===== config.mk =====
export PLATFORM = ihp-sg13g2
export DESIGN_NAME = llr_load_sched
export DESIGN_NICKNAME = d
export VERILOG_FILES = /design/src/rtl/llr_pkg.sv /design/src/rtl/llr_read_arb.sv /design/src/rtl/llr_load_sched.sv
export SDC_FILE = /design/constraint.sdc
export NUM_CORES = 1
export LEC_CHECK = 0
export ABC_AREA = 1
export BUFFER_PORTS_ARGS = -buffer_cell sg13g2_buf_2
export CAP_MARGIN = 0
export CORE_UTILIZATION = 40
export CTS_BUF_LIST = sg13g2_buf_16
export CTS_CLUSTER_DIAMETER = 60
export DETAILED_ROUTE_END_ITERATION = 6
export PLACE_DENSITY = 0.89
export SLEW_MARGIN = 20
export SYNTH_ARGS = -nofsm -noshare
export SYNTH_HDL_FRONTEND = slang
export SYNTH_SLANG_ARGS = --single-unit

===== constraint.sdc =====
create_clock -name i_clk -period 3.2 [get_ports i_clk]
set_clock_uncertainty 0.2 [all_clocks]
set_input_delay 0 -clock i_clk [delete_from_list [all_inputs] [get_ports i_clk]]
set_output_delay 0 -clock i_clk [all_outputs]
set_load 0.005 [all_outputs]

===== src/rtl/llr_pkg.sv =====
// Shared types and constants for the LLR memory load sequencer and its read arbiter.
package llr_pkg;

   localparam int LLR_W     = 7;
   localparam int POS_W     = 10;
   localparam int MEM_DEPTH = 1023;
   localparam int WORD_W    = 64;
   localparam int CNT_W     = 7;

   typedef enum logic [1:0] {
      ST_IDLE  = 2'd0,
      ST_LOAD  = 2'd1,
      ST_SERVE = 2'd2
   } state_t;

   localparam logic [1:0] LEN_255      = 2'd0;
   localparam logic [1:0] LEN_511      = 2'd1;
   localparam logic [1:0] LEN_1023     = 2'd2;
   localparam logic [1:0] LEN_1023_ALT = 2'd3;

   // n is the code length; wlast is the word count minus one, which fits the 7-bit counter
   typedef struct packed {
      logic [POS_W-1:0] n;
      logic [CNT_W-1:0] wlast;
   } len_cfg_t;

   function automatic len_cfg_t len_decode(input logic [1:0] len);
      len_cfg_t cfg;
      case (len)
         LEN_255: begin
            cfg.n     = 10'd255;
            cfg.wlast = 7'd31;
         end
         LEN_511: begin
            cfg.n     = 10'd511;
            cfg.wlast = 7'd63;
         end
         default: begin
            cfg.n     = 10'd1023;
            cfg.wlast = 7'd127;
         end
      endcase
      return cfg;
   endfunction

endpackage


===== src/rtl/llr_read_arb.sv =====
// Read-port arbiter for llr_mem: core priority with aging for aux, address mux,
// and one-cycle-latency response tagging with out-of-range masking.
module llr_read_arb
   import llr_pkg::*;
#(
   parameter int MAX_AGE = 8
) (
   input  logic             clk,
   input  logic             rst_n,
   input  logic             serve,
   input  logic [POS_W-1:0] n,
   input  logic             c_req,
   input  logic [POS_W-1:0] c_pos0,
   input  logic [POS_W-1:0] c_pos1,
   input  logic             a_req,
   input  logic [POS_W-1:0] a_pos,
   input  logic [LLR_W-1:0] mem_data0,
   input  logic [LLR_W-1:0] mem_data1,
   output logic             c_gnt,
   output logic             a_gnt,
   output logic [POS_W-1:0] mem_pos0,
   output logic [POS_W-1:0] mem_pos1,
   output logic             c_rvalid,
   output logic             c_oob,
   output logic [LLR_W-1:0] c_data0,
   output logic [LLR_W-1:0] c_data1,
   output logic             a_rvalid,
   output logic             a_oob,
   output logic [LLR_W-1:0] a_data
);

   localparam int AGE_W = (MAX_AGE < 1) ? 1 : $clog2(MAX_AGE + 1);
   localparam logic [AGE_W-1:0] AGE_MAX = AGE_W'(MAX_AGE);

   logic [AGE_W-1:0] age_q;
   logic             age_sat;
   logic             c_oob0;
   logic             c_oob1;
   logic             a_oob0;

   logic             c_rvalid_q;
   logic             c_oob_q;
   logic             c_m0_q;
   logic             c_m1_q;
   logic             a_rvalid_q;
   logic             a_oob_q;
   logic             a_m_q;

   assign age_sat = (age_q == AGE_MAX);

   assign a_gnt = serve & a_req & (~c_req | age_sat);
   assign c_gnt = serve & c_req & ~a_gnt;

   assign c_oob0 = (c_pos0 >= n);
   assign c_oob1 = (c_pos1 >= n);
   assign a_oob0 = (a_pos >= n);

   always_comb begin
      mem_pos0 = '0;
      mem_pos1 = '0;
      if (c_gnt) begin
         mem_pos0 = c_pos0;
         mem_pos1 = c_pos1;
      end else if (a_gnt) begin
         mem_pos0 = a_pos;
      end
   end

   // age counts core wins while aux keeps waiting; any aux win or aux idle resets it
   always_ff @(posedge clk or negedge rst_n) begin
      if (!rst_n) begin
         age_q <= '0;
      end else if (!a_req || a_gnt) begin
         age_q <= '0;
      end else if (c_gnt && !age_sat) begin
         age_q <= age_q + AGE_W'(1);
      end
   end

   always_ff @(posedge clk or negedge rst_n) begin
      if (!rst_n) begin
         c_rvalid_q <= 1'b0;
         c_oob_q    <= 1'b0;
         c_m0_q     <= 1'b0;
         c_m1_q     <= 1'b0;
         a_rvalid_q <= 1'b0;
         a_oob_q    <= 1'b0;
         a_m_q      <= 1'b0;
      end else begin
         c_rvalid_q <= c_gnt;
         c_oob_q    <= c_gnt & (c_oob0 | c_oob1);
         c_m0_q     <= c_gnt & ~c_oob0;
         c_m1_q     <= c_gnt & ~c_oob1;
         a_rvalid_q <= a_gnt;
         a_oob_q    <= a_gnt & a_oob0;
         a_m_q      <= a_gnt & ~a_oob0;
      end
   end

   // masks also cover the no-response case, so idle data reads as zero
   assign c_rvalid = c_rvalid_q;
   assign c_oob    = c_oob_q;
   assign c_data0  = c_m0_q ? mem_data0 : '0;
   assign c_data1  = c_m1_q ? mem_data1 : '0;
   assign a_rvalid = a_rvalid_q;
   assign a_oob    = a_oob_q;
   assign a_data   = a_m_q ? mem_data0 : '0;

endmodule


===== src/rtl/llr_load_sched.sv =====
// Load sequencer for the LLR shift memory plus read-port scheduling between
// the decoder core and the aux readback port.
//
// state    | meaning
// ---------+-----------------------------------------------------------
// ST_IDLE  | no codeword in flight; waits for i_start, latches length
// ST_LOAD  | accepting W stream words, each shifted into llr_mem
// ST_SERVE | codeword resident; read ports arbitrated until i_release
module llr_load_sched
   import llr_pkg::*;
#(
   parameter int MAX_AGE = 8
) (
   input  logic              i_clk,
   input  logic              i_rst_n,
   input  logic              i_start,
   input  logic [1:0]        i_len,
   input  logic              i_in_valid,
   output logic              o_in_ready,
   input  logic [WORD_W-1:0] i_in_data,
   input  logic              i_release,
   output logic              o_busy,
   output logic              o_load_done,
   input  logic              i_c_req,
   input  logic [POS_W-1:0]  i_c_pos0,
   input  logic [POS_W-1:0]  i_c_pos1,
   output logic              o_c_gnt,
   output logic              o_c_rvalid,
   output logic [LLR_W-1:0]  o_c_data0,
   output logic [LLR_W-1:0]  o_c_data1,
   output logic              o_c_oob,
   input  logic              i_a_req,
   input  logic [POS_W-1:0]  i_a_pos,
   output logic              o_a_gnt,
   output logic              o_a_rvalid,
   output logic [LLR_W-1:0]  o_a_data,
   output logic              o_a_oob,
   output logic              o_mem_wen,
   output logic [WORD_W-1:0] o_mem_data,
   output logic [POS_W-1:0]  o_mem_pos0,
   output logic [POS_W-1:0]  o_mem_pos1,
   input  logic [LLR_W-1:0]  i_mem_data0,
   input  logic [LLR_W-1:0]  i_mem_data1
);

   state_t           state_q;
   state_t           state_d;
   len_cfg_t         cfg_q;
   logic [CNT_W-1:0] cnt_q;
   logic             done_q;
   logic             xfer;
   logic             last_xfer;

   assign o_in_ready = (state_q == ST_LOAD);
   assign xfer       = i_in_valid & o_in_ready;
   assign last_xfer  = xfer & (cnt_q == cfg_q.wlast);

   always_ff @(posedge i_clk or negedge i_rst_n) begin
      if (!i_rst_n) begin
         state_q <= ST_IDLE;
      end else begin
         state_q <= state_d;
      end
   end

   always_comb begin
      state_d = state_q;
      case (state_q)
         ST_IDLE:  if (i_start)   state_d = ST_LOAD;
         ST_LOAD:  if (last_xfer) state_d = ST_SERVE;
         ST_SERVE: if (i_release) state_d = ST_IDLE;
         default:                 state_d = ST_IDLE;
      endcase
   end

   // done is registered off the final transfer so it lands in the first SERVE cycle
   always_ff @(posedge i_clk or negedge i_rst_n) begin
      if (!i_rst_n) begin
         cfg_q  <= '0;
         cnt_q  <= '0;
         done_q <= 1'b0;
      end else begin
         done_q <= last_xfer;
         if ((state_q == ST_IDLE) && i_start) begin
            cfg_q <= len_decode(i_len);
            cnt_q <= '0;
         end else if (xfer) begin
            cnt_q <= cnt_q + CNT_W'(1);
         end
      end
   end

   assign o_busy      = (state_q != ST_IDLE);
   assign o_load_done = done_q;
   assign o_mem_wen   = xfer;
   assign o_mem_data  = i_in_data;

   llr_read_arb #(
      .MAX_AGE (MAX_AGE)
   ) u_arb (
      .clk       (i_clk),
      .rst_n     (i_rst_n),
      .serve     (state_q == ST_SERVE),
      .n         (cfg_q.n),
      .c_req     (i_c_req),
      .c_pos0    (i_c_pos0),
      .c_pos1    (i_c_pos1),
      .a_req     (i_a_req),
      .a_pos     (i_a_pos),
      .mem_data0 (i_mem_data0),
      .mem_data1 (i_mem_data1),
      .c_gnt     (o_c_gnt),
      .a_gnt     (o_a_gnt),
      .mem_pos0  (o_mem_pos0),
      .mem_pos1  (o_mem_pos1),
      .c_rvalid  (o_c_rvalid),
      .c_oob     (o_c_oob),
      .c_data0   (o_c_data0),
      .c_data1   (o_c_data1),
      .a_rvalid  (o_a_rvalid),
      .a_oob     (o_a_oob),
      .a_data    (o_a_data)
   );

endmodule


# Yosys cells after proc, flatten, opt, wreduce, memory -nomap -nowiden
# Index checks and enable logic that the tools add are counted.
# word_totals
reg_bits,38
in_bits,117
output_inout_bits,115
wordCells,70
# classes
addsub,2
order_cmp,3
n_eq_ne,8
mux,15
n_bitwise,18
n_reduce_logical,11
# op_table
op,count
two-way mux 7 bit,5
one-hot mux 17 bit (2 select lines),1
greater-or-equal comparator 10 bit,3
two-way mux 10 bit,3
bitwise AND 1 bit,11
two-way mux 4 bit,2
"adder 7 x 1 -> 7 bit, second input constant",1
== test 7 bit,1
two-way mux 2 bit,3
one-hot mux 2 bit (3 select lines),1
nonzero test 2 bit,3
NOT 1 bit,5
"adder 4 x 1 -> 4 bit, second input constant",1
"== test 2 x 1 -> 1 bit, second input constant",2
"== test 4 bit, second input constant",1
logical NOT 2 bit,2
"inequality test 2 bit, second input constant",2
AND reduction 3 bit,1
"== test 2 bit, second input constant",1
logical AND 1 bit,2
logical NOT 1 bit,2
"inequality test 2 x 1 -> 1 bit, second input constant",1
bitwise OR 1 bit,2
logical OR 1 bit,1

# Depth between registers and ports, before layout
# Gate-level depths: netlist of run 1.
# depth
depth_word,8
mapped_depth,8
mapped_depth_nobuf,8

# Cells and area by module
# Synthesis of run 1 repeated with hierarchy kept, for this count alone.
# unflattened
cells_unflattened,377
hier_area_um2,3926.1
# modules_own_cells
module,instances,cells_per_inst,area_per_inst_um2,seq_area_each_um2
llr_read_arb,1,241,2313.1,538.9
llr_load_sched,1,136,1613.0,636.9

# Worst setup path before layout of run 1
# No wires, ideal clock.
# synth_timing
kind,reg2reg
start,reg state_q[0]
end,reg cnt_q[6]
setup_time_ps,121
t_arrival_ps,789
required_ps,2879
setup_slack_ps,2091
path_stages_with_launch,8
path_buffers,0
period_less_slack_ps,1109
path_cell_list,dfrbpq_1 inv_4 nor2_2 nand2_2 nor3_2 nand3_1 xnor2_1 nor2_1
# synth_between
elab_chain_cells,3
word_cells_on_any_way,6
cone_classes,eq/ne (1); mux (1); bitwise (1); reduce/logical (3)
# synth_lines
element,line,text
start: declaration,llr_load_sched.sv:46,state_t state_q;
start signal: assignment,llr_load_sched.sv:62,state_q <= state_d;
== test 2 x 1 -> 1 bit,llr_load_sched.sv:54,assign o_in_ready = (state_q == ST_LOAD);
via o_in_ready,llr_load_sched.sv:19,"output logic o_in_ready,"
bitwise AND 1 bit,llr_load_sched.sv:55,assign xfer = i_in_valid & o_in_ready;
nonzero test 2 bit (no line),--,
end signal: assignment,llr_load_sched.sv:88,cnt_q <= cnt_q + CNT_W'(1);
end: declaration,llr_load_sched.sv:49,logic [CNT_W-1:0] cnt_q;
# The timed path passes the listed nets, and every way through them passes these cells.
# A chain may end at the register's enable or synchronous reset.

# Worst setup path in the final report of run 1
# layout_timing
start,reg u_arb.age_q[1]
end,out o_mem_pos1[7]
# layout_between
elab_chain_cells,6
# layout_lines
element,line,text
start: declaration,llr_read_arb.sv:35,logic [AGE_W-1:0] age_q;
start signal: assignment,llr_read_arb.sv:76,age_q <= age_q + AGE_W'(1);
== test 4 bit,llr_read_arb.sv:49,assign age_sat = (age_q == AGE_MAX);
bitwise OR 1 bit,llr_read_arb.sv:51,assign a_gnt = serve & a_req & (~c_req | age_sat);
bitwise AND 1 bit,llr_read_arb.sv:51,
NOT 1 bit,llr_read_arb.sv:52,assign c_gnt = serve & c_req & ~a_gnt;
bitwise AND 1 bit,llr_read_arb.sv:52,
two-way mux 10 bit,llr_read_arb.sv:61,if (c_gnt) begin
end: declaration,llr_load_sched.sv:41,"output logic [POS_W-1:0] o_mem_pos1,"
# Every way passes these cells.

==> results of run 1 <==
## report_power, final
part / switching [mW] / internal (mW) / total, mW
registers: 0.0405 / 0.484 / 0.525
logic: 0.119 / 0.144 / 0.263
clock network: 0.0802 / 0.227 / 0.307
total: 0.239 / 0.855 / 1.09
## cell usage after synthesis (2+ instances only)
cell      count
a21oi_1      10
a22oi_1       4
buf_1        65
dfrbpq_1     24
inv_1        55
nand2_1      65
nand3_1       7
nand4_1       2
nor2_1       18
nor2_2        2
nor2b_1       9
nor3_1        5
o21ai_1      17
xor2_1        4
## cell families after synthesis
group	share of synthesized area
buffers and inverters	0.248
AND/OR/NAND/NOR	0.278
AO/OA/AOI/OAI	0.0925
flip-flops	0.359
XOR/XNOR	0.0222
## placed cells by master (no fill, tap or decap)
| master | n |
|---|---|
| buf_2 | 103 |
| and2_1 | 1 |
| a21oi_1 | 10 |
| inv_2 | 1 |
| nand3_1 | 7 |
| buf_1 | 7 |
| inv_1 | 55 |
| nor2_2 | 2 |
| dlygate4sd3_1 | 91 |
| nand2_2 | 1 |
| nor3_2 | 1 |
| nor3_1 | 5 |
| or3_1 | 1 |
| nand3b_1 | 1 |
| xnor2_1 | 1 |
| nand4_1 | 2 |
| a22oi_1 | 4 |
| nor2b_1 | 9 |
| o21ai_1 | 17 |
| nor2b_2 | 1 |
| nand2_1 | 65 |
| xor2_1 | 4 |
| a221oi_1 | 1 |
| inv_4 | 1 |
| buf_16 | 5 |
| nor2_1 | 18 |
| dfrbpq_1 | 24 |
## sequential cells by signal (all words and copies together) (netlist names)
name / cells
u_arb.c_oob: 1
u_arb.c_m1_q: 1
u_arb.a_m_q: 1
u_arb.a_oob: 1
u_arb.age_q: 4
u_arb.c_m0_q: 1
cfg_q: 3
cnt_q: 7
o_load_done: 1
u_arb.a_rvalid: 1
state_q: 2
u_arb.c_rvalid: 1
## metal layers
metal	global-route usage	vias up	wire length, um
Metal5	0	-	0
Metal4	0.00485	0	695
Metal3	0.190	107	6830
Metal2	0.276	992	6380
Metal1	-	1139	-
## through the flow
stage | util | cells
2_1_floorplan | - | 299
3_3_place_gp | 0.482 | 342
3_5_place_dp | 0.482 | 342
4_1_cts | 0.702 | 438
5_1_grt | 0.702 | 438
6_report | 0.702 | 438
## critical path: stages (launching register included)
cell      delay [ns]
dfrbpq_1        0.18
nor2_1          0.10
nand3_1         0.09
nand2_1         0.06
nand2_1         0.05
nand2_1         0.04
buf_1           0.15
buf_1           0.20
buf_1           0.19
nor2b_1         0.06
buf_2           0.08
## worst min-delay path by stage
stage                      to  slack [ns]
5_1_grt         o_mem_pos1[0]       0.009
3_3_place_gp   o_mem_data[12]       -0.20
2_1_floorplan     o_a_data[0]       -0.15
6_report         o_c_data1[2]     -0.0005
3_5_place_dp   o_mem_data[12]       -0.20
4_1_cts         o_mem_pos1[0]      0.0002
## layout make-up
type | instances | area share
clock buffer | 5 | 0.0414
inverter | 57 | 0.0580
multi-input combinational | 151 | 0.235
sequential | 24 | 0.215
timing repair buffer | 201 | 0.451
## timing repair
| item | CTS | global route |
|---|---|---|
| hold endpoints to repair | 104 | 0 |
| hold buffers | 91 | 0 |
| setup buffers | 0 | 0 |
| gates resized for setup | 0 | 0 |
==> results_dict.tcl, run 1 <==
set metrics [dict create \
    synth-seq-area-share 0.359 \
    ff_latch_area_um2 1180 \
    ios 232 \
    synth_cells 299 \
    ys.flop_type "dfrbpq_1" \
    cts_buffers 5 \
    synth_top_area_share 0.359 \
    syn_nets 416 \
    timing.rr.end "cfg_q[15]" \
    place_hpwl_um 7570 \
    grt_max_degree 9 \
    period_share 0.481 \
    required_ns 3.00 \
    path_max_fanout 8 \
    p_per_area_nw_per_um2 200 \
    pre_cts_ws_ns 1.79 \
    syn_avg_cell_area_um2 11.0 \
    postRouteAntennaNets 0 \
    synth_area_leaders "dfrbpq_1 (36%), buf_1 (14%), nand2_1 (14%), inv_1 (9.1%), o21ai_1 (4.7%)" \
    drc 0 \
    startpoint "u_arb.age_q[1]" \
    drv_cap 0 \
    cts_htree_levels 2 \
    finalSetupTns_ns 0 \
    drive_gt1_frac 0.263 \
    ys_warn_count 1 \
    n_fill_cell 361 \
    port-buffer-count 103 \
    worst_pin_slew_ns 0.213 \
    grt_setup_unrepaired "no" \
    hold_viol 2 \
    drt_first_iter_violations 198 \
    power_mw 1.09 \
    tritoncts "done" \
    grt_pass1_vias 2075 \
    worst_slack_ns 1.66 \
    finalNetCount 557 \
    ir_worst_vdd_mv 4.12 \
    initial_core_util 0.420 \
    r2r_cells 7 \
    critical_path_class "reg -> out" \
    antennaDiodeCount 0 \
    whs_ns -0.000489 \
    fp.dieH_um 125 \
    slew_headroom 0.915 \
    maxSlewViolCount 0 \
    drt-total-wl_um 13900 \
    setup_viol 0 \
    via_per_inst 5.11 \
    antenna_found_initial 0 \
    fp.dieW_um 125 \
    yosysUniqueCellTypes 26 \
    leakage_nw 206 \
    grt_pass1_wl_um 18900 \
    grt-ovfl-total 0 \
    num_vias 2238 \
    r2r-start "state_q[1]" \
    reg2reg_slack_ns 1.70 \
    drt-pass1-iter-count 4 \
    worstHoldPathCells 4 \
    ctsLongestPathBuffers 2 \
    clock_latency_ns 0.13 \
    violations "hold timing" \
    syn_to_final_growth_pct 67.3 \
    placed_area_um2 3760 \
    crit_end "o_mem_pos1[7]" \
    die-area_um2 15700 \
    final_area_um2 5480 \
    start_kind "register" \
    synth_area_um2 3270 \
    n_tap_cell 0 \
    fanout_violations 0 \
    cts_sinks 24 \
    cp_data_arrival_time_ns 1.34 \
    ys_seq_elements 24 \
    status "complete, but fails checks" \
    gp_congestion 0.515 \
    critPathCaptureType "primary output" \
    rows 23 \
    yosysTopAreaCell "dfrbpq_1" \
    worstHoldStart "i_mem_data1[2]" \
    core_um2 7800 \
    cts_root_buf "buf_16" \
    multi_input_area_um2 1290 \
    holdCritPathClass "in -> out" \
    layout_min_cycle_time_ns 1.54 \
    cts.clk_slew.worst_paths_ns 0.02 \
    fmax_ghz 0.650 \
    wl_per_cell_um 31.8 \
    groute.usage.overall 0.115 \
]
No activity file was read; power rests on OpenSTA's default activity.
==> run 2: changes to the inputs <==
- ABC_AREA: 1 -> 0
- CORE_UTILIZATION: 40 -> 37
- PLACE_DENSITY: 0.89 -> 0.84
- clock period: 3.2 -> 1.5 ns (I/O delays scaled with it)
==> run 2 against run 1 <==
  * The flow still finishes with violations (hold timing)
  * Clock power increased by 120%
  * Combinational power increased by 81%
  * First-iteration DRC count decreased by 26%
  * Sequential share of layout area increased by 0.88 points
  * Total power increased by 100%
  * Final cell count decreased by 10%
  * Largest cell class unchanged
  * Largest power group unchanged
==> results_dict.tcl, run 2 <==
set metrics [dict create \
    fp.dieH_um 128 \
    whs_ns -0.00155 \
    path_max_fanout 8 \
    setup_viol 0 \
    timing.rr.end "u_arb.age_q[1]" \
    slew_headroom 0.906 \
    drt-pass1-iter-count 4 \
    ctsLongestPathBuffers 2 \
    syn_nets 379 \
    cts_htree_levels 2 \
    status "complete, but fails checks" \
    ys.flop_type "dfrbpq_1" \
    drt-total-wl_um 13100 \
    worst_pin_slew_ns 0.236 \
    synth_area_um2 3190 \
    fp.dieW_um 128 \
    start_kind "register" \
    syn_avg_cell_area_um2 12.2 \
    syn_to_final_growth_pct 65.0 \
    period_share 0.944 \
    finalNetCount 513 \
    p_per_area_nw_per_um2 426 \
    n_tap_cell 0 \
    finalSetupTns_ns 0 \
    post-synth-top-count-cell "buf_1" \
    critPathMostFrequentCell "o21ai_1" \
    reg_top3 "cnt_q: 7 flops, u_arb.age_q: 4 flops, cfg_q: 3 flops" \
    synth-seq-area-share 0.369 \
    groute.usage.overall 0.101 \
    worstHoldStart "i_c_pos1[3]" \
    final_util 0.629 \
    wl_metal4_um 302 \
    die-area_um2 16300 \
    critPathMaxStageDelay_ns 0.22 \
    ys_warn_count 1 \
    cts_buffers 5 \
    synth_area_leaders "dfrbpq_1 (37%), buf_1 (15%), and2_1 (9.7%), o21ai_1 (5.4%), nand2_1 (4.6%)" \
    critPathCaptureType "primary output" \
    via_per_inst 5.48 \
    layout_common_cells "buf_2 (105), dlygate4sd3_1 (82), and2_1 (34)" \
    grt_pass1_wl_um 17700 \
    gp_congestion 0.507 \
    fanout_violations 0 \
    synthTopCellsByCount "buf_1 (65), and2_1 (34), dfrbpq_1 (24), inv_1 (21), nand2_1 (20)" \
    yosysTopAreaCell "dfrbpq_1" \
    cts_root_buf "buf_16" \
    drc 0 \
    antennaDiodeCount 0 \
    cp_data_arrival_time_ns 1.22 \
    hold_viol 2 \
    place_hpwl_um 7130 \
    maxSlewViolCount 0 \
    postRouteAntennaNets 0 \
    synth_cells 262 \
    hold_end "o_mem_pos1[3]" \
    yosysUniqueCellTypes 25 \
    path_cells "or2_1 > o21ai_1 > nand3_1 > buf_1 > o21ai_1 > buf_2" \
    reg2reg_slack_ns 0.17 \
    antenna_found_initial 0 \
    ir_worst_vdd_mv 11.5 \
    grt_setup_unrepaired "no" \
    startpoint "u_arb.age_q[0]" \
    crit_family "compound AO/OA/AOI/OAI gates" \
    fmax_ghz 0.706 \
    core_um2 8360 \
    ios 232 \
    top_register "cnt_q" \
    critical_path_class "reg -> out" \
    cts.clk_slew.worst_paths_ns 0.02 \
    critPathBufInv 2 \
    grt-ovfl-total 0 \
    r2r-start "state_q[0]" \
    holdCritPathClass "in -> out" \
    layout_min_cycle_time_ns 1.42 \
    drv_cap 0 \
    violations "hold timing" \
    leakage_nw 251 \
    wl_metal3_um 6060 \
    grt_max_degree 9 \
    initial_core_util 0.382 \
    ys_seq_elements 24 \
    num_vias 2159 \
    clock_latency_ns 0.13 \
    worstHoldPathCells 3 \
    final_common_cell "buf_2" \
    largest_reg_flops 7 \
    path_depth 6 \
    r2r_cells 4 \
    drive_gt1_frac 0.284 \
    wl_metal2_um 6770 \
    synth_top_area_share 0.369 \
    top_layer "Metal5" \
    grt_pass1_vias 2061 \
    wl_per_cell_um 33.3 \
    drt_first_iter_violations 147 \
    power_mw 2.24 \
    crit_slowest_cell "dfrbpq_1" \
    cts_sinks 24 \
    tritoncts "done" \
    rows 24 \
    required_ns 1.30 \
    port-buffer-count 103 \
]
[run 2: changes by cell type after synthesis, sizes merged, moves of 3 or more]
cell	before	now
and3	0	3
nand4	2	8
nor2b	10	3
a21oi	10	6
or2	0	6
and2	1	34
nand3	7	3
inv	57	21
nand2	66	20
[run 2: area by class of cell]
cell class / count / area, um^2
fill: 407 / 3100
timing repair buffer: 195 / 2350
multi-input combinational: 149 / 1400
sequential: 24 / 1180
clock buffer: 5 / 227
inverter: 21 / 114
[run 2: timing repair]
action,CTS,global route
setup buffers,1,2
endpoints found under the setup margin,8,8
endpoints found under the hold margin,92,0
gates resized for setup,1,1
hold buffers,82,0
pin swaps,1,1
[run 2: logic make-up after synthesis]
| logic type | count (synthesis) | share of synthesized area |
|---|---|---|
| AOI/OAI and AO/OA | 33 | 0.101 |
| and+or+nand+nor | 107 | 0.294 |
| DFF | 24 | 0.369 |
| xor gates and xnor gates | 9 | 0.0410 |
| buffers and inverters | 89 | 0.196 |
[run 2: through the flow]
| step | instances | hold WS (ns) | setup WS, ns | instance area, um^2 |
|---|---|---|---|---|
| after floorplan | 262 | -0.147 | 0.407 | 3190 |
| after global placement | 304 | -0.200 | 0.208 | 3670 |
| after detailed placement | 304 | -0.200 | 0.135 | 3670 |
| after CTS | 392 | 0.0000244 | 0.0636 | 5250 |
| after global routing | 394 | 0.00640 | 0.00135 | 5260 |
| final | 394 | -0.00155 | 0.0839 | 5260 |
[run 2: layer usage]
layer	vias to the layer above	GRT usage
Metal1	1064	-
Metal2	1020	0.259
Metal3	73	0.156
Metal4	2	0.00264
Metal5	-	0
[run 2: worst register-to-register path, stage delays in order (launching register included)]
cell,delay [ns]
dfrbpq_1,0.20
nand2b_1,0.20
o21ai_1,0.14
a21oi_1,0.07
dlygate4sd3_1,0.39
[run 2: how the worst max path moves through the flow]
stage                                to  slack (ns)
after floorplan            u_arb.c_m1_q        0.41
after global placement    o_mem_pos0[0]        0.21
after detailed placement  o_mem_pos0[6]        0.13
after CTS                 o_mem_pos0[6]        0.06
after global routing      o_mem_pos0[1]       0.001
final                     o_mem_pos0[1]        0.08
[run 2: where the power goes]
group / internal [mW] / switching (mW)
sequential: 1.01 / 0.0890
clock: 0.485 / 0.186
combinational: 0.275 / 0.200
total: 1.77 / 0.475
==> run 3: changes to the inputs <==
- CTS_BUF_LIST: sg13g2_buf_16 -> sg13g2_buf_4 sg13g2_buf_8
==> run 3 against run 2 <==
  * The run still ends with hold timing unresolved
  * Final area is 0.62% lower
  * Clock power is 62% lower
  * Sequential share of layout area is 0.21 points higher
  * Flip-flop and latch count stayed put
  * Critical endpoint is now o_mem_pos0[9]
==> results_dict.tcl, run 3 (synthesized netlist as in run 2, its figures left out) <==
set metrics [dict create \
    status "complete, but fails checks" \
    violations "hold timing" \
    syn_to_final_growth_pct 63.9 \
    period_share 0.956 \
    leakage_nw 251 \
    required_ns 1.30 \
    cts_htree_levels 2 \
    postRouteAntennaNets 0 \
    path_max_fanout 8 \
    gp_congestion 0.507 \
    die-area_um2 16300 \
    reg_top3 "cnt_q: 7 flops, u_arb.age_q: 4 flops, cfg_q: 3 flops" \
    grt_pass1_wl_um 17900 \
    hold_viol 2 \
    drt-total-wl_um 13400 \
    largest_reg_flops 7 \
    tritoncts "done" \
    p_per_area_nw_per_um2 357 \
    antenna_found_initial 0 \
    critical_path_class "reg -> out" \
    place_hpwl_um 7130 \
    num_vias 2251 \
    slew_headroom 0.907 \
    placed_cells 304 \
    critPathCaptureType "primary output" \
    top_register "cnt_q" \
    antennaDiodeCount 0 \
    power_mw 1.87 \
    drv_cap 0 \
    drt_first_iter_violations 197 \
    cts.clk_slew.worst_paths_ns 0.04 \
    ctsLongestPathBuffers 2 \
    grt_pass1_vias 2072 \
    ir_worst_vdd_mv 10.5 \
    port-buffer-count 103 \
    grt-ovfl-total 0 \
    fmax_ghz 0.697 \
    finalNetCount 522 \
    layout_min_cycle_time_ns 1.43 \
    layout_common_cells "buf_2 (105), dlygate4sd3_1 (85), and2_1 (34)" \
    finalSetupTns_ns 0 \
    setup_viol 0 \
    core_um2 8360 \
    grt_max_degree 9 \
    fp.dieW_um 128 \
    finalNonFillerCells 403 \
    cts_sinks 24 \
    start_kind "register" \
    cts_root_buf "buf_4" \
    drive_gt1_frac 0.290 \
    fanout_violations 0 \
    fp.dieH_um 128 \
    final_util 0.625 \
    wl_per_cell_um 33.4 \
    rows 24 \
    worst_pin_slew_ns 0.234 \
    cp_data_arrival_time_ns 1.23 \
    drt-pass1-iter-count 4 \
    cts_buffers 5 \
    final_common_cell "buf_2" \
    n_tap_cell 0 \
    initial_core_util 0.382 \
    whs_ns -0.00206 \
    drc 0 \
    ios 232 \
    reg2reg_slack_ns 0.08 \
    maxSlewViolCount 0 \
    holdCritPathClass "in -> out" \
    groute.usage.overall 0.102 \
    via_per_inst 5.59 \
    clock_latency_ns 0.19 \
]
[run 3: layout make-up]
cell class,count,area (um^2)
Inverter,21,116
Sequential cell,24,1180
Multi-Input combinational cell,149,1400
Clock buffer,5,72.6
Fill cell,407,3130
Timing Repair Buffer,204,2470
[run 3: layer usage]
| layer | wire [um] | vias up | track usage |
|---|---|---|---|
| Metal1 | - | 1079 | - |
| Metal2 | 6790 | 1074 | 0.262 |
| Metal3 | 6080 | 98 | 0.154 |
| Metal4 | 580 | 0 | 0.00703 |
| Metal5 | 0 | - | 0 |
[run 3: where the power goes]
| part | internal [mW] | switching (mW) |
|---|---|---|
| logic | 0.314 | 0.206 |
| clock network | 0.123 | 0.133 |
| registers | 1.00 | 0.0886 |
[run 3: worst paths after layout]
check	startpoint	to	cells past startpoint
min reg2reg	u_arb.age_q[0]	u_arb.age_q[0]	2
max	u_arb.age_q[0]	o_mem_pos0[9]	8
max reg2reg	state_q[1]	u_arb.age_q[1]	5
max in group asynchronous	i_rst_n	cnt_q[4]	3
min in group asynchronous	i_rst_n	u_arb.age_q[0]	2
min	i_c_pos1[3]	o_mem_pos1[3]	3
[run 3: per-stage QoR]
stage	area [um^2]	setup WS, ns
CTS	5140	0.00390
finish	5230	0.0655
global placement	3670	0.208
global route	5230	-0.0284
detailed placement	3670	0.135
floorplan	3190	0.407
[run 3: worst max-delay path, stage by stage (launching register included)]
cell and delay (ns):
dfrbpq_2 0.20, or2_1 0.10, o21ai_1 0.20, a21oi_2 0.20, buf_1 0.11, buf_1 0.06, nand2_1 0.04, o21ai_1 0.04
buf_2 0.09
[run 3: what timing repair did]
item	4_1_cts	5_1_grt
hold buffers	85	0
setup buffers	1	8
endpoints found under the hold margin	99	0
endpoints found under the setup margin	16	17
gates resized for setup	1	9
gates cloned	0	0
pin swaps	1	3
